### src/rtl/bht_pkg.sv
// Shared defaults, FSM state type and constants for the branch history table write side.
// The statistics counters are built only when BHT_STATS_EN is defined.
package bht_pkg;

  localparam int ROWS_DEF  = 8;
  localparam int CNT_W_DEF = 16;
  localparam int PC_W_DEF  = 32;

  localparam int unsigned PC_INC = 4;

  typedef enum logic {
    RUN    = 1'b0,
    SQUASH = 1'b1
  } bht_state_e;

endpackage

### src/rtl/bht_victim_sel.sv
// Combinational argmax over packed row ages with an exclude mask; ties go to the
// lowest index and the result is one-hot (all zero only if every row is excluded).
module bht_victim_sel #(
  parameter int ROWS  = 8,
  parameter int CNT_W = 16
) (
  input  logic [ROWS*CNT_W-1:0] row_count,
  input  logic [ROWS-1:0]       exclude,
  output logic [ROWS-1:0]       victim
);

  logic [CNT_W-1:0] best_val;
  logic             found;

  // Strict greater-than keeps the earliest row on equal ages.
  always_comb begin
    victim   = '0;
    best_val = '0;
    found    = 1'b0;
    for (int i = 0; i < ROWS; i++) begin
      if (!exclude[i] && (!found || (row_count[CNT_W*i +: CNT_W] > best_val))) begin
        victim    = '0;
        victim[i] = 1'b1;
        best_val  = row_count[CNT_W*i +: CNT_W];
        found     = 1'b1;
      end
    end
  end

endmodule

### src/rtl/bht_alloc_ctrl.sv
// EX-stage write controller for the branch history table: allocation, row update and redirect.
// Define BHT_STATS_EN to build the saturating branch/mispredict counters.
module bht_alloc_ctrl
  import bht_pkg::*;
#(
  parameter int ROWS  = ROWS_DEF,
  parameter int PC_W  = PC_W_DEF,
  parameter int CNT_W = CNT_W_DEF
) (
  input  logic                  clk,
  input  logic                  rst,
  input  logic                  ex_valid,
  input  logic                  stall,
  input  logic                  ex_branch,
  input  logic                  ex_taken,
  input  logic [PC_W-1:0]       ex_pc,
  input  logic [PC_W-1:0]       ex_target,
  input  logic                  ex_pred_jump,
  input  logic [PC_W-1:0]       ex_pred_target,
  input  logic [ROWS*CNT_W-1:0] row_count,
  input  logic [ROWS-1:0]       row_ex_hit,
  output logic [ROWS-1:0]       write_row,
  output logic                  upd_branch,
  output logic                  upd_taken,
  output logic [PC_W-1:0]       upd_pc,
  output logic [PC_W-1:0]       write_data,
  output logic                  redirect,
  output logic [PC_W-1:0]       redirect_pc,
  output logic [31:0]           stat_branches,
  output logic [31:0]           stat_mispred
);

  bht_state_e      state_q, state_d;
  logic            accept, hit, mispredict, alloc;
  logic [ROWS-1:0] victim;

  assign accept = ex_valid & ex_branch & ~stall & (state_q == RUN);

  // A row written last cycle has not yet been absorbed by the array, so match it here.
  assign hit = (|row_ex_hit) | ((write_row != '0) && (ex_pc == upd_pc));

  assign mispredict = (ex_taken != ex_pred_jump) |
                      (ex_taken & ex_pred_jump & (ex_target != ex_pred_target));

  assign alloc = ~hit & ex_taken;

  bht_victim_sel #(
    .ROWS  (ROWS),
    .CNT_W (CNT_W)
  ) u_victim_sel (
    .row_count (row_count),
    .exclude   (write_row),
    .victim    (victim)
  );

  always_ff @(posedge clk) begin
    if (rst) state_q <= RUN;
    else     state_q <= state_d;
  end

  always_comb begin
    state_d = state_q;
    case (state_q)
      RUN:     if (accept && mispredict) state_d = SQUASH;
      SQUASH:  if (!stall) state_d = RUN;
      default: state_d = RUN;
    endcase
  end

  // Strobes pulse only after an accept; data outputs hold between accepts.
  always_ff @(posedge clk) begin
    if (rst) begin
      write_row   <= '0;
      upd_branch  <= 1'b0;
      upd_taken   <= 1'b0;
      upd_pc      <= '0;
      write_data  <= '0;
      redirect    <= 1'b0;
      redirect_pc <= '0;
    end else begin
      upd_branch <= accept;
      redirect   <= accept & mispredict;
      write_row  <= (accept && alloc) ? victim : '0;
      if (accept) begin
        upd_taken   <= ex_taken;
        upd_pc      <= ex_pc;
        redirect_pc <= ex_taken ? ex_target : ex_pc + PC_W'(PC_INC);
      end
      if (accept && alloc) write_data <= ex_target;
    end
  end

`ifdef BHT_STATS_EN
  logic [31:0] branches_q, mispred_q;

  always_ff @(posedge clk) begin
    if (rst) begin
      branches_q <= '0;
      mispred_q  <= '0;
    end else if (accept) begin
      if (branches_q != 32'hFFFF_FFFF) branches_q <= branches_q + 32'd1;
      if (mispredict && (mispred_q != 32'hFFFF_FFFF)) mispred_q <= mispred_q + 32'd1;
    end
  end

  assign stat_branches = branches_q;
  assign stat_mispred  = mispred_q;
`else
  assign stat_branches = '0;
  assign stat_mispred  = '0;
`endif

endmodule

### config.mk
export PLATFORM = ihp-sg13g2
export DESIGN_NAME = bht_alloc_ctrl
export DESIGN_NICKNAME = d
export VERILOG_FILES = /design/src/rtl/bht_pkg.sv /design/src/rtl/bht_victim_sel.sv /design/src/rtl/bht_alloc_ctrl.sv
export SDC_FILE = /design/constraint.sdc
export NUM_CORES = 1
export LEC_CHECK = 0
export BUFFER_PORTS_ARGS = -buffer_cell sg13g2_buf_1
export CAP_MARGIN = 0
export CORE_ASPECT_RATIO = 0.6
export CORE_MARGIN = 24
export CORE_UTILIZATION = 58
export DETAILED_ROUTE_END_ITERATION = 12
export GPL_ROUTABILITY_DRIVEN = 1
export PLACE_DENSITY = 0.83
export SLEW_MARGIN = 20
export SYNTH_ARGS = -nofsm -noshare
export SYNTH_HDL_FRONTEND = slang
export SYNTH_HIERARCHICAL = 1
export SYNTH_SLANG_ARGS = --single-unit
export TNS_END_PERCENT = 20
### constraint.sdc
create_clock -name clk -period 11.3 [get_ports clk]
set_input_delay 2.26 -clock clk [delete_from_list [all_inputs] [get_ports clk]]
set_output_delay 2.26 -clock clk [all_outputs]
set_load 0.02 [all_outputs]
### ihp-sg13g2_excerpts/config.mk
# Some lines of ihp-sg13g2/config.mk
# A value set with ?= is a default, which the design's own settings replace.
export DONT_USE_CELLS += \
sg13g2_lgcp_1 \
sg13g2_sighold \
sg13g2_slgcp_1 \
sg13g2_dfrbp_2
export IO_PLACER_V ?= Metal2
export IO_PLACER_H ?= Metal3
export MIN_ROUTING_LAYER    ?= Metal2
export MAX_ROUTING_LAYER    ?= Metal5
### ihp-sg13g2_excerpts/tech.lef
# Some lines of ihp-sg13g2/lef/sg13g2_tech.lef
LAYER Metal1
  TYPE ROUTING ;
  DIRECTION HORIZONTAL ;
  PITCH 0.42 ;
  WIDTH 0.16 ;
END Metal1
LAYER Metal2
  TYPE ROUTING ;
  DIRECTION VERTICAL ;
  PITCH 0.48 ;
  WIDTH 0.20 ;
END Metal2
LAYER Metal3
  TYPE ROUTING ;
  DIRECTION HORIZONTAL ;
  PITCH 0.42 ;
  WIDTH 0.20 ;
END Metal3
LAYER Metal4
  TYPE ROUTING ;
  DIRECTION VERTICAL ;
  PITCH 0.48 ;
  WIDTH 0.20 ;
END Metal4
LAYER Metal5
  TYPE ROUTING ;
  DIRECTION HORIZONTAL ;
  PITCH 0.42 ;
  WIDTH 0.20 ;
END Metal5
# Some lines of ihp-sg13g2/lef/sg13g2_stdcell.lef
SITE CoreSite
  CLASS CORE ;
  SIZE 0.48 BY 3.78 ;
END CoreSite
### ihp-sg13g2_excerpts/setRC.tcl
# Some lines of ihp-sg13g2/setRC.tcl
# kohm/um and pF/um, for estimates until the routed wires are extracted.
set_layer_rc -layer Metal2 -resistance 2.53519E-03 -capacitance 1.69121E-04
set_layer_rc -layer Metal3 -resistance 1.54329E-03 -capacitance 1.82832E-04
set_layer_rc -layer Metal4 -resistance 6.31424E-04 -capacitance 1.66454E-04
set_layer_rc -layer Metal5 -resistance 6.84051E-04 -capacitance 8.57431E-05
set_wire_rc -signal -resistance 2.07259E-03 -capacitance 1.73072E-04
set_wire_rc -clock -resistance 2.48603E-03 -capacitance 1.44812E-04
### ihp-sg13g2_excerpts/cells.lib
/* Parts of the Liberty data used for synthesis and timing (excerpt, values as in the source).
   Cells: for some kinds of gate, the type with the most instances after synthesis of the first run.
   Some cells of the worst setup path after synthesis of the first run are included. Some of that
   path's arcs have their delay table, in full. Other cells, attributes and tables are omitted. */
/* ihp-sg13g2/lib/sg13g2_stdcell_typ_1p20V_25C.lib */
library (sg13g2_stdcell_typ_1p20V_25C) {
  delay_model : table_lookup;
  capacitive_load_unit (1,pf);
  leakage_power_unit : "1pW";
  time_unit : "1ns";
  voltage_unit : "1V";
  nom_temperature : 25;
  nom_voltage : 1.2;
  operating_conditions (sg13g2_stdcell_typ_1p20V_25C) {
    process : 1;
    temperature : 25;
    voltage : 1.2;
  }
  lu_table_template (TIMING_DELAY_7x7ds1) {
    variable_1 : input_net_transition;
    variable_2 : total_output_net_capacitance;
  }
  cell (sg13g2_inv_1) {
    area : 5.4432;
    cell_leakage_power : 63.0032;
    pin (Y) {
      direction : "output";
      function : "!(A)";
      max_capacitance : 0.3;
    }
    pin (A) {
      direction : "input";
      capacitance : 0.00286745;
      rise_capacitance : 0.0029192;
      fall_capacitance : 0.00281571;
    }
  }
  cell (sg13g2_inv_4) {
    area : 10.8864;
    pin (Y) {
      direction : "output";
      function : "!(A)";
      max_capacitance : 1.2;
      timing () {
        related_pin : "A";
        timing_sense : negative_unate;
        timing_type : combinational;
        cell_fall (TIMING_DELAY_7x7ds1) {
          index_1 ("0.0186, 0.0966, 0.174, 0.3294, 0.6408, 1.263, 2.5074");
          index_2 ("0.001, 0.0936, 0.156, 0.2592, 0.432, 0.72, 1.2");
          values ( \
            "0.0162646, 0.0721143, 0.106943, 0.164463, 0.260761, 0.421334, 0.688736", \
            "0.0319803, 0.117677, 0.155566, 0.214491, 0.310953, 0.471342, 0.73874", \
            "0.0399339, 0.151627, 0.196367, 0.260684, 0.359729, 0.520436, 0.787565", \
            "0.0498548, 0.202455, 0.260076, 0.338028, 0.4494, 0.616963, 0.884761", \
            "0.0632911, 0.277363, 0.355427, 0.458509, 0.59727, 0.791468, 1.07765", \
            "0.0809626, 0.381209, 0.492814, 0.63427, 0.822692, 1.06998, 1.41155", \
            "0.10351, 0.516585, 0.67809, 0.883321, 1.14304, 1.48649, 1.93155" \
          );
        }
      }
    }
    pin (A) {
      direction : "input";
      capacitance : 0.0112211;
      rise_capacitance : 0.0114223;
      fall_capacitance : 0.0110198;
    }
  }
  cell (sg13g2_nand2_1) {
    area : 7.2576;
    cell_leakage_power : 81.2456;
    pin (Y) {
      direction : "output";
      function : "!(A*B)";
      max_capacitance : 0.3;
    }
    pin (A) {
      direction : "input";
      capacitance : 0.00288593;
      rise_capacitance : 0.00292764;
      fall_capacitance : 0.00284422;
    }
    pin (B) {
      direction : "input";
      capacitance : 0.00297812;
      rise_capacitance : 0.00309603;
      fall_capacitance : 0.0028602;
    }
  }
  cell (sg13g2_nand4_1) {
    area : 10.8864;
    pin (Y) {
      direction : "output";
      function : "!(A*B*C*D)";
      max_capacitance : 0.3;
      timing () {
        related_pin : "A";
        timing_sense : negative_unate;
        timing_type : combinational;
        cell_fall (TIMING_DELAY_7x7ds1) {
          index_1 ("0.0186, 0.0966, 0.174, 0.3294, 0.6408, 1.263, 2.5074");
          index_2 ("0.001, 0.0234, 0.039, 0.0648, 0.108, 0.18, 0.3");
          values ( \
            "0.0571422, 0.23621, 0.358715, 0.560983, 0.899797, 1.46363, 2.40448", \
            "0.0832838, 0.269501, 0.392465, 0.595222, 0.934148, 1.49842, 2.43911", \
            "0.101703, 0.302745, 0.426483, 0.629321, 0.968394, 1.53301, 2.47339", \
            "0.128065, 0.362824, 0.492718, 0.69756, 1.03638, 1.60097, 2.54196", \
            "0.166688, 0.458366, 0.607765, 0.829731, 1.17673, 1.74079, 2.68016", \
            "0.222943, 0.598115, 0.783269, 1.04512, 1.43144, 2.02012, 2.9652", \
            "0.306275, 0.798252, 1.03454, 1.36326, 1.83016, 2.50546, 3.51282" \
          );
        }
      }
    }
    pin (A) {
      direction : "input";
      capacitance : 0.00287103;
      rise_capacitance : 0.00290247;
      fall_capacitance : 0.00283958;
    }
    pin (B) {
      direction : "input";
      capacitance : 0.00301034;
      rise_capacitance : 0.00310698;
      fall_capacitance : 0.00291369;
    }
    pin (C) {
      direction : "input";
      capacitance : 0.00302907;
      rise_capacitance : 0.00313842;
      fall_capacitance : 0.00291972;
    }
    pin (D) {
      direction : "input";
      capacitance : 0.00299934;
      rise_capacitance : 0.00312127;
      fall_capacitance : 0.00287742;
    }
  }
  cell (sg13g2_o21ai_1) {
    area : 9.072;
    cell_leakage_power : 126.64;
    pin (Y) {
      direction : "output";
      function : "!((A1+A2)*B1)";
      max_capacitance : 0.3;
    }
    pin (A1) {
      direction : "input";
      capacitance : 0.00337155;
      rise_capacitance : 0.00346418;
      fall_capacitance : 0.00327892;
    }
    pin (A2) {
      direction : "input";
      capacitance : 0.0033406;
      rise_capacitance : 0.00352754;
      fall_capacitance : 0.00315366;
    }
    pin (B1) {
      direction : "input";
      capacitance : 0.00320963;
      rise_capacitance : 0.00329962;
      fall_capacitance : 0.00311964;
    }
  }
  cell (sg13g2_or2_1) {
    area : 9.072;
    pin (X) {
      direction : "output";
      function : "(A+B)";
      max_capacitance : 0.3;
      timing () {
        related_pin : "B";
        timing_sense : positive_unate;
        timing_type : combinational;
        cell_fall (TIMING_DELAY_7x7ds1) {
          index_1 ("0.0186, 0.0966, 0.174, 0.3294, 0.6408, 1.263, 2.5074");
          index_2 ("0.001, 0.0234, 0.039, 0.0648, 0.108, 0.18, 0.3");
          values ( \
            "0.0860163, 0.150795, 0.186651, 0.244755, 0.340859, 0.500857, 0.767174", \
            "0.117977, 0.183621, 0.219802, 0.277703, 0.373874, 0.533891, 0.800031", \
            "0.140645, 0.207804, 0.244218, 0.302437, 0.398807, 0.558768, 0.825166", \
            "0.173712, 0.24389, 0.280525, 0.338969, 0.435678, 0.595908, 0.862273", \
            "0.219241, 0.296161, 0.333912, 0.39195, 0.488291, 0.648049, 0.914875", \
            "0.278542, 0.368128, 0.406942, 0.465618, 0.561354, 0.720658, 0.987016", \
            "0.355177, 0.464747, 0.507278, 0.568846, 0.667107, 0.827075, 1.09223" \
          );
        }
      }
    }
    pin (A) {
      direction : "input";
      capacitance : 0.00246875;
      rise_capacitance : 0.0024593;
      fall_capacitance : 0.00247819;
    }
    pin (B) {
      direction : "input";
      capacitance : 0.00229712;
      rise_capacitance : 0.00234896;
      fall_capacitance : 0.00224527;
    }
  }
}
The excerpt's cells in the synthesized netlist of the first run
{ "synth_cell_usage": {"columns": ["cell_type", "count", "total_area_um2"], "rows": [
  ["nand2_1", 222, 1611.2],
  ["o21ai_1", 205, 1859.8],
  ["inv_1", 151, 821.9],
  ["nand4_1", 89, 968.9],
  ["or2_1", 24, 217.7],
  ["inv_4", 1, 10.9],
  ["types not in the excerpt (36)", 1509, 20881.5],
  ["total", 2201, 26371.9]
]} }

Worst setup path after synthesis of the first run, arc by arc
No wires, ideal clock.
{ "synth_path_start": {"kind": "input-to-reg", "port_arrival_ns": 2.2600} }
{ "synth_arcs": {"columns": ["cell_type", "pins", "edges", "input_transition_ns", "fanout", "output_load_pF", "cell_delay_ns", "out_arrival_ns"], "rows": [
  ["o21ai_1", "A1 to Y", "fall to rise", 0.0000, 1, 0.0031, 0.0747, 2.3347],
  ["nand3_1", "C to Y", "rise to fall", 0.0662, 2, 0.0053, 0.0996, 2.4343],
  ["or4_1", "C to X", "fall to fall", 0.0708, 3, 0.0086, 0.2127, 2.6470],
  ["nor4_1", "A to Y", "fall to rise", 0.0598, 1, 0.0029, 0.1521, 2.7991],
  ["a221oi_1", "B1 to Y", "rise to fall", 0.1152, 1, 0.0030, 0.0916, 2.8907],
  ["a221oi_1", "B2 to Y", "fall to rise", 0.0722, 1, 0.0039, 0.1529, 3.0436],
  ["buf_4", "A to X", "rise to rise", 0.1198, 7, 0.0467, 0.1597, 3.2033],
  ["buf_16", "A to X", "rise to rise", 0.0654, 10, 0.0632, 0.0910, 3.2943],
  ["mux2_1", "S to X", "rise to fall", 0.0315, 5, 0.0141, 0.1827, 3.4769],
  ["a221oi_1", "A2 to Y", "fall to rise", 0.0663, 2, 0.0062, 0.1837, 3.6606],
  ["nand4_1", "A to Y", "rise to fall", 0.1468, 2, 0.0045, 0.1256, 3.7862],
  ["nand3b_1", "A_N to Y", "fall to fall", 0.1053, 2, 0.0076, 0.1507, 3.9369],
  ["[... 30 more ...]", null, null, null, null, null, null, null],
  ["a221oi_1", "B2 to Y", "fall to rise", 0.0783, 3, 0.0095, 0.2061, 7.6943],
  ["buf_4", "A to X", "rise to rise", 0.1888, 10, 0.0340, 0.1746, 7.8690],
  ["a221oi_1", "B2 to Y", "rise to fall", 0.0570, 2, 0.0051, 0.0826, 7.9515],
  ["or2_1", "B to X", "fall to fall", 0.0820, 1, 0.0030, 0.1177, 8.0692],
  ["a221oi_1", "A2 to Y", "fall to rise", 0.0290, 3, 0.0088, 0.1918, 8.2610],
  ["nand4_1", "B to Y", "rise to fall", 0.1773, 1, 0.0030, 0.1338, 8.3948],
  ["nor4_1", "A to Y", "fall to rise", 0.0905, 1, 0.0025, 0.1570, 8.5519],
  ["or3_2", "C to X", "rise to rise", 0.1093, 2, 0.0140, 0.1323, 8.6841],
  ["inv_4", "A to Y", "rise to fall", 0.0457, 7, 0.0334, 0.0449, 8.7291],
  ["nor4_2", "C to Y", "fall to rise", 0.0358, 1, 0.0029, 0.1082, 8.8373],
  ["inv_1", "A to Y", "rise to fall", 0.0908, 1, 0.0030, 0.0452, 8.8825],
  ["nor3_1", "A to Y", "fall to rise", 0.0298, 1, 0.0014, 0.0841, 8.9666]
]} }
{ "synth_capture": {"t_arrival_ns": 8.9666, "required_ns": 11.1704, "slack_ns": 2.2038} }

==> qor.csv, run 1 <==
metric,value,unit
outcome,finished with violations,
violations,fanout limit,
slew_violations,0,
metal2_length,37300,um
ys_types,42,
grt.total_usage,15.5,%
coreArea,44700,sq um
pwr-share-clk,18.7,%
ys_seq_elements,108,
cp_data_required_time,11460,ps
drc,0,
ys_seq_area_share,20.1,%
cts.sinks,108,
wl_metal3,42200,um
maxCapViolations,0,
root_buffer,buf_8,
synth_area_leader_cell,dfrbpq_1,
crit_slowest_cell,a21oi_1,
num_vias,18136,
clock_skew,6.57,ps
hpwl,74100,um
io_pins,410,
grt_max_degree,17,
p_leak,1.06,uW
hold_viol,0,
synth_compound_area_share,18.5,%
rr_worst_depth,54,
post-route-min-period,10940,ps
grt_first_pass_wirelength,125000,um
firstDrtPassIters,5,
hold_class,reg2reg,
crit_path_end_kind,flop,
max_freq,91.4,MHz
synth_area_leaders,"dfrbpq_1 (20%), o21ai_1 (7.1%), nand2_1 (6.1%), a21oi_1 (5.1%), mux2_1 (5.1%)",
grtUsagemetal3,28.1,%
grt_use_metal2,33.6,%
layout.cells.non_filler,2662,
power_switching,679,uW
area_delta_synth_final,11.8,%
nNetsFinal,2899,
drv_fanout,1,
start_kind,primary input,
synth_xor_area_share,7.54,%
hold_buffers,0,
cts_tree,done,
slowest_delay,340,ps
synthMuxAreaShare,5.17,%
die_x,323,um
p_comb_share,51.4,%
worst-setup-path-type,in2reg,
clock_latency,300,ps
synth.most_common_cell,nand2_1,
n_fill_cell,2476,
cts_max_level,4,
yosysTopAreaCellShare,20.1,%
grt_overflow,0,
yosysWarnings,4,
cts_buffers,17,
start_util,59.0,%
critPathArrivalTime,11100,ps
layout_setup_ws,365,ps
wl_per_cell,32.6,um
vias_per_cell,6.81,
routabilityCongestion,0.633,
antenna_left,0,
clk_pin_slew,30,ps
io_buffers,345,
worst_pin_slew,507,ps
rows,43,
avgSynthCellArea,12.0,sq um
gr-usage-metal4,0.497,%
switching_share,38.2,%
cp_max_fo,8,
power.density,60.2,nW/um^2
ir_drop,2.24,mV
finalSetupViolCount,0,
hold_depth,2,
placed_cells,2621,
antenna_found_initial,0,
synth-simple-area-share,34.6,%
hold-worst-slack,295,ps
die_h,213,um
drtIter0Drc,1704,
cts_buffer_depth,2,
wl_metal4,6150,um
synth_comb_area_leader,simple AND/OR/NAND/NOR gates,
p_int,1100,uW
power_frac_seq,29.9,%
synth-main-ff-cell,dfrbpq_1,
path_common_cell,a221oi_1,
period_share,96.8,%
tap-cell-count,0,
grt_pass1_vias,17296,
netlist_area,26400,sq um
drive_gt1_share,2.97,%
syn_inst,2201,
antenna_cells,0,
fp.dieArea,68900,sq um
busiest_layer,Metal2,
synth_commonest_cells,"nand2_1 (222), o21ai_1 (205), inv_1 (151)",
dp_worst_setup_slack,-131,ps
wl,86700,um
relSlewSlack,79.8,%
[timing repair]
action | CTS | global route
setup buffers | 0 | 20
resized for setup | 0 | 24
setup endpoints to repair | 0 | 8
[per-stage QoR]
step | power, uW | instance area, sq um | setup TNS, ps | utilization (%)
final | 1780 | 29500 | 0 | 65.9
after global routing | 1850 | 29500 | -11.1 | 65.9
after CTS | 1710 | 29300 | 0 | 65.5
after detailed placement | 1380 | 28500 | -701 | 63.7
after global placement | 1350 | 28500 | 0 | 63.7
after floorplan | 1210 | 27600 | 0 | -
[placed cells by master, fill, tap and decap left out, types with 76 or more instances in the layout]
cell | netlist | layout
buf_1 | 145 | 505
inv_1 | 151 | 155
a21oi_1 | 149 | 148
nor2_1 | 139 | 138
nor4_1 | 77 | 76
nand2_1 | 222 | 222
o21ai_1 | 205 | 205
nand3_1 | 93 | 93
nand4_1 | 89 | 89
tiehi | 1 | 108
dfrbpq_1 | 108 | 108
[cell type report]
type,instances,area [sq um],area share (%)
clock buffers,17,749,2.54
tie cells,172,1250,4.23
inverters,152,833,2.82
multi-input cells,1677,17400,59.0
clock inverters,4,21.8,0.0739
repair buffers,532,3940,13.4
flip-flops and latches,108,5290,17.9
[worst max-delay path, delay by kind of cell]
family	cells	cell delay [ps]
AOI/OAI and AO/OA	15	2510
xor gates and xnor gates	1	120
buffers and inverters	14	1950
muxes	3	650
and+or+nand+nor	20	3630
[sequential cells by signal, summed over array words and instances (netlist names)]
name / cells
redirect_pc: 32
upd_pc: 32
write_data: 32
write_row: 8
redirect: 1
state_q: 1
upd_branch: 1
upd_taken: 1
[path summary, 6_finish.rpt]
path | from | to | slack, ps
max | row_count[20] | write_row[3]$_SDFF_PP0_ | 360
min reg2reg | redirect_pc[3]$_SDFFE_PP0P_ | redirect_pc[3]$_SDFFE_PP0P_ | 290
min | redirect_pc[3]$_SDFFE_PP0P_ | redirect_pc[3]$_SDFFE_PP0P_ | 290
max reg2reg | write_row[0]$_SDFF_PP0_ | write_row[3]$_SDFF_PP0_ | 1810
[metal layers]
layer   share of wire [%]  up-vias
Metal5                1.3        -
Metal2                 43     8367
Metal4                7.1       99
Metal1                  -     8444
Metal3                 49     1226
[cells by family (layout without fill, tap and decap cells)]
| group | count (synthesis) | in the layout |
|---|---|---|
| other cells | 2 | 172 |
| flops | 108 | 108 |
| buf+inv | 414 | 705 |
| xor+xnor | 137 | 137 |
| simple gates | 977 | 977 |
| mux | 75 | 75 |
| compound gates | 488 | 488 |
[power by group through the flow]
| stage | sequential (uW) | clock [uW] | combinational, uW |
|---|---|---|---|
| after global routing | 532 | 347 | 975 |
| after global placement | 536 | 0 | 814 |
| final | 532 | 332 | 912 |
| after floorplan | 540 | 0 | 670 |
| after detailed placement | 537 | 0 | 843 |
| after CTS | 531 | 333 | 847 |
(Power assumes the default switching activity.)
==> run 2, diff against run 1 <==
--- a/config.mk
+++ b/config.mk
@@ -5,11 +5,12 @@
 export SDC_FILE = /design/constraint.sdc
 export NUM_CORES = 1
 export LEC_CHECK = 0
-export BUFFER_PORTS_ARGS = -buffer_cell sg13g2_buf_1
+export BUFFER_PORTS_ARGS = -buffer_cell sg13g2_buf_2
 export CAP_MARGIN = 0
-export CORE_ASPECT_RATIO = 0.6
+export CORE_ASPECT_RATIO = 1.4
 export CORE_MARGIN = 24
 export CORE_UTILIZATION = 58
+export CTS_BUF_LIST = sg13g2_buf_16
 export DETAILED_ROUTE_END_ITERATION = 12
 export GPL_ROUTABILITY_DRIVEN = 1
 export PLACE_DENSITY = 0.83
==> run 2 against run 1 <==
Effect of this change: the run still ends with fanout limit unresolved; setup slack improved by 150 ps; combinational power shrank 2%; first-iteration DRC count grew 28%; critical endpoint is now write_row[0]$_SDFF_PP0_; fmax is 1.4% higher; highest routed layer unchanged; design area up 2.1%; critical path depth up 4; clock power about the same.
==> qor.csv, run 2 (synthesis results as in run 1) <==
metric,value,unit
num_vias,18254,
relSlewSlack,77.3,%
grt_first_pass_wirelength,119000,um
outcome,finished with violations,
grt.total_usage,15.2,%
setup.worst_path.start,row_count[21],
wl,81700,um
root_buffer,buf_16,
worst_pin_slew,570,ps
wl_metal4,10500,um
fp.dieArea,68500,sq um
rrSetupSlack,2210,ps
final_cell_mix,"buf_2 (360), nand2_1 (220), o21ai_1 (205), buf_1 (175), inv_1 (155)",
reg2reg_to,write_row[0]$_SDFF_PP0_,
power.density,58.5,nW/um^2
vias_per_cell,6.85,
nNetsFinal,2903,
top_regs,"redirect_pc x32, upd_pc x32, write_data x32",
drc,0,
post-route-min-period,10790,ps
cts_max_level,4,
firstDrtPassIters,5,
grt_max_degree,17,
clock_latency,220,ps
wl_per_cell,30.6,um
wl_metal3,31300,um
drtIter0Drc,2173,
cts.sinks,108,
ir_drop,2.11,mV
antenna_cells,0,
die_h,300,um
start_util,58.7,%
grt_overflow,0,
cp_max_fo,8,
cp_data_required_time,11380,ps
critPathCapture,write_row[0]$_SDFF_PP0_,
p_leak,1.07,uW
maxCapViolations,0,
path_common_cell,buf_2,
tap-cell-count,0,
rr_startpoint,write_row[0]$_SDFF_PP0_,
antenna_found_initial,0,
cts_tree,done,
io_pins,410,
drv_fanout,1,
clk_pin_slew,30,ps
slew_violations,0,
hold_class,reg2reg,
critPathArrivalTime,10860,ps
worst-setup-path-type,in2reg,
hold_buffers,0,
slowest_delay,290,ps
die_x,228,um
start_kind,primary input,
clock_skew,11.4,ps
rows,66,
power,1760,uW
hold_viol,0,
crit_path_end_kind,flop,
grt_pass1_vias,16220,
io_buffers,345,
area_delta_synth_final,14.1,%
metal2_length,39800,um
max_freq,92.7,MHz
cts_buffers,17,
rr_worst_depth,58,
crit_slowest_cell,a221oi_1,
cts_buffer_depth,2,
violations,fanout limit,
drive_gt1_share,15.5,%
coreArea,44900,sq um
period_share,95.4,%
fin_tns_setup,0,ps
routabilityCongestion,0.634,
finalSetupViolCount,0,
antenna_left,0,
final_common_cell,buf_2,
hpwl,70000,um
run 2: cell count changes in the layout (fill, tap and decap cells not counted), moves of 2 or more:
cell,change
buf_2,+336
buf_1,-330
buf_8,-3
mux2_1,-2
mux2_2,+2
nand2_1,-2
nand2_2,+2
run 2: how the worst min path moves through the flow:
| stage | from | to | slack (ps) | depth (start not counted) |
|---|---|---|---|---|
| 6_report | redirect_pc[9]$_SDFFE_PP0P_ | redirect_pc[9]$_SDFFE_PP0P_ | 290 | 2 |
| 5_1_grt | redirect_pc[10]$_SDFFE_PP0P_ | redirect_pc[10]$_SDFFE_PP0P_ | 310 | 2 |
| 4_1_cts | redirect_pc[9]$_SDFFE_PP0P_ | redirect_pc[9]$_SDFFE_PP0P_ | 300 | 2 |
| 3_5_place_dp | redirect_pc[9]$_SDFFE_PP0P_ | redirect_pc[9]$_SDFFE_PP0P_ | 290 | 2 |
| 3_3_place_gp | redirect_pc[8]$_SDFFE_PP0P_ | redirect_pc[8]$_SDFFE_PP0P_ | 280 | 2 |
| 2_1_floorplan | state_q$_SDFF_PP0_ | state_q$_SDFF_PP0_ | 280 | 2 |
run 2: per-stage QoR:
stage / hold WS (ps) / setup slack (ps) / utilization, % / instances / instance area (sq um)
finish: 293 / 515 / 67.0 / 2666 / 30100
global route: 311 / -48.5 / 67.0 / 2666 / 30100
CTS: 295 / 240 / 66.6 / 2646 / 29900
detailed placement: 288 / 16.2 / 64.8 / 2625 / 29100
global placement: 284 / 474 / 64.8 / 2625 / 29100
floorplan: 277 / 2200 / - / 2371 / 27600
run 2: where the power goes:
part           total, uW  internal (uW)  switching [uW]
Combinational        897            361             535
Clock                330            218             111
Sequential           533            528            4.19
Total               1760           1110             651
run 2: final cells by class:
class | count | area [sq um]
Multi-Input combinational cell | 1677 | 17400
Fill cell | 2422 | 14800
Sequential cell | 108 | 5290
Timing Repair Buffer | 536 | 4550
Tie cell | 172 | 1250
Inverter | 152 | 833
Clock buffer | 17 | 771
Clock inverter | 4 | 21.8
run 2: metal layers:
layer   track usage [%]  vias up  part of all wire, %
Metal5                0        -                 0.16
Metal1                -     8474                    -
Metal3             20.1     1365                   38
Metal2             40.3     8398                   49
Metal4             2.88       17                   13
run 2: critical path: cells and delay by family:
kind	cells	cell delay [ps]
muxes	2	470
and+or+nand+nor	19	3150
AOI/OAI and AO/OA	18	2580
buffers and inverters	17	2250
xor gates and xnor gates	1	140
run 2: what timing repair did:
item,4_1_cts,5_1_grt
gates resized for setup,0,16
setup buffers,0,20
endpoints found under the setup margin,0,8
==> run 3, diff against run 2 <==
--- a/config.mk
+++ b/config.mk
@@ -14,6 +14,7 @@
 export DETAILED_ROUTE_END_ITERATION = 12
 export GPL_ROUTABILITY_DRIVEN = 1
 export PLACE_DENSITY = 0.83
+export REMOVE_ABC_BUFFERS = 1
 export SLEW_MARGIN = 20
 export SYNTH_ARGS = -nofsm -noshare
 export SYNTH_HDL_FRONTEND = slang
==> run 3 against run 2 <==
Effect of this change: the flow still finishes with violations (fanout limit); critical endpoint unchanged; highest routed layer unchanged; die area did not move; wire length barely moved; largest cell class unchanged; non-clock buffer count fell by 7; count of clock-buffer cells in the layout did not move; register-to-register slack got worse by 140 ps; first-iteration DRC count rose by 9.8%; hold slack got worse by 2.3 ps; sequential share of layout area barely moved.
==> qor.csv, run 3 (synthesis results as in run 1) <==
metric,value,unit
outcome,finished with violations,
violations,fanout limit,
relSlewSlack,83.0,%
firstDrtPassIters,5,
slew_violations,0,
power_frac_seq,30.1,%
crit_path_end_kind,flop,
cts_tree,done,
hold_buffers,0,
hold_class,reg2reg,
pwr-share-clk,19.1,%
cp_max_fo,8,
p_comb_share,50.9,%
worst_pin_slew,426,ps
worst-setup-path-type,in2reg,
top_regs,"redirect_pc x32, upd_pc x32, write_data x32",
hold_viol,0,
path_common_cell,buf_1,
hold-worst-slack,291,ps
drv_fanout,1,
fp.dieArea,68500,sq um
area_delta_synth_final,13.9,%
coreArea,44900,sq um
wl,81700,um
final_common_cell,buf_2,
clock_latency,220,ps
final_cell_mix,"buf_2 (356), nand2_1 (222), o21ai_1 (205), buf_1 (171), inv_1 (155)",
finalSetupViolCount,0,
cts.sinks,108,
period_share,94.9,%
ir_drop,2.54,mV
rsz0062_at_grt,false,
post-route-min-period,10730,ps
layout_setup_ws,572,ps
antenna_found_initial,0,
wl_per_cell,30.7,um
grt.total_usage,15.0,%
grt_pass1_vias,16089,
critPathArrivalTime,10790,ps
crit_slowest_cell,or4_1,
drtIter0Drc,2387,
die_x,228,um
grt_first_pass_wirelength,118000,um
cts_max_level,4,
die_h,300,um
power_switching,664,uW
p_leak,1.07,uW
grt_max_degree,17,
maxCapViolations,0,
clk_pin_slew,30,ps
io_pins,410,
io_buffers,345,
power.density,59.0,nW/um^2
switching_share,37.5,%
grt_overflow,0,
rows,66,
clock_skew,9.89,ps
dp_worst_setup_slack,277,ps
start_kind,primary input,
vias_per_cell,6.91,
cts_buffer_depth,2,
fin_area,30000,sq um
start_util,58.7,%
nNetsFinal,2896,
antenna_cells,0,
dpl_cell_area,29100,sq um
root_buffer,buf_16,
tap-cell-count,0,
num_vias,18384,
routabilityCongestion,0.633,
drc,0,
drive_gt1_share,15.2,%
p_int,1110,uW
hpwl,70300,um
antenna_left,0,
slowest_delay,290,ps
cts_buffers,17,
rrSetupSlack,2070,ps
cp_data_required_time,11370,ps
max_freq,93.2,MHz
==> run 3: final cells by class <==
class	instances	area [sq um]
Multi-Input combinational cell	1677	17400
Tie cell	172	1250
Fill cell	2407	14900
Timing Repair Buffer	529	4510
Sequential cell	108	5290
Clock buffer	17	771
Clock inverter	4	21.8
Inverter	152	833
==> run 3: timing repair <==
item / CTS / global route
gates resized for setup: 0 / 4
setup endpoints to repair: 0 / 8
setup buffers: 0 / 13
==> run 3: metal layers <==
layer	routed length, um	global-route usage [%]	up-vias	share of wire, %
Metal5	90	0	-	0.11
Metal4	11600	3.24	23	14
Metal3	32400	20.4	1447	40
Metal2	37700	38.8	8468	46
Metal1	-	-	8446	-
==> run 3: worst max-delay path, delay by kind of cell <==
family / cells / cell delay [ps]
compound gates: 18 / 2680
mux: 3 / 700
simple gates: 19 / 3110
buf+inv: 13 / 2020
==> run 3: power by group through the flow <==
stage,clock (uW),combinational [uW],sequential [uW]
floorplan,0,589,540
CTS,338,862,533
global placement,0,838,537
global route,352,968,533
finish,337,901,533
detailed placement,0,859,537
==> run 3: worst paths after layout <==
path | start | end | depth (start not counted)
hold reg to reg | redirect_pc[9]$_SDFFE_PP0P_ | redirect_pc[9]$_SDFFE_PP0P_ | 2
hold / removal | redirect_pc[9]$_SDFFE_PP0P_ | redirect_pc[9]$_SDFFE_PP0P_ | 2
setup / recovery | row_count[21] | write_row[0]$_SDFF_PP0_ | 53
setup reg to reg | write_row[0]$_SDFF_PP0_ | write_row[0]$_SDFF_PP0_ | 54
==> run 3: stage by stage <==
step | power (uW) | util, % | setup TNS [ps] | std cells
after global routing | 1850 | 66.9 | 0 | 2659
after floorplan | 1130 | - | -17940 | 2109
after detailed placement | 1400 | 64.9 | 0 | 2625
after CTS | 1730 | 66.7 | 0 | 2646
after global placement | 1370 | 64.9 | 0 | 2625
final | 1770 | 66.9 | 0 | 2659
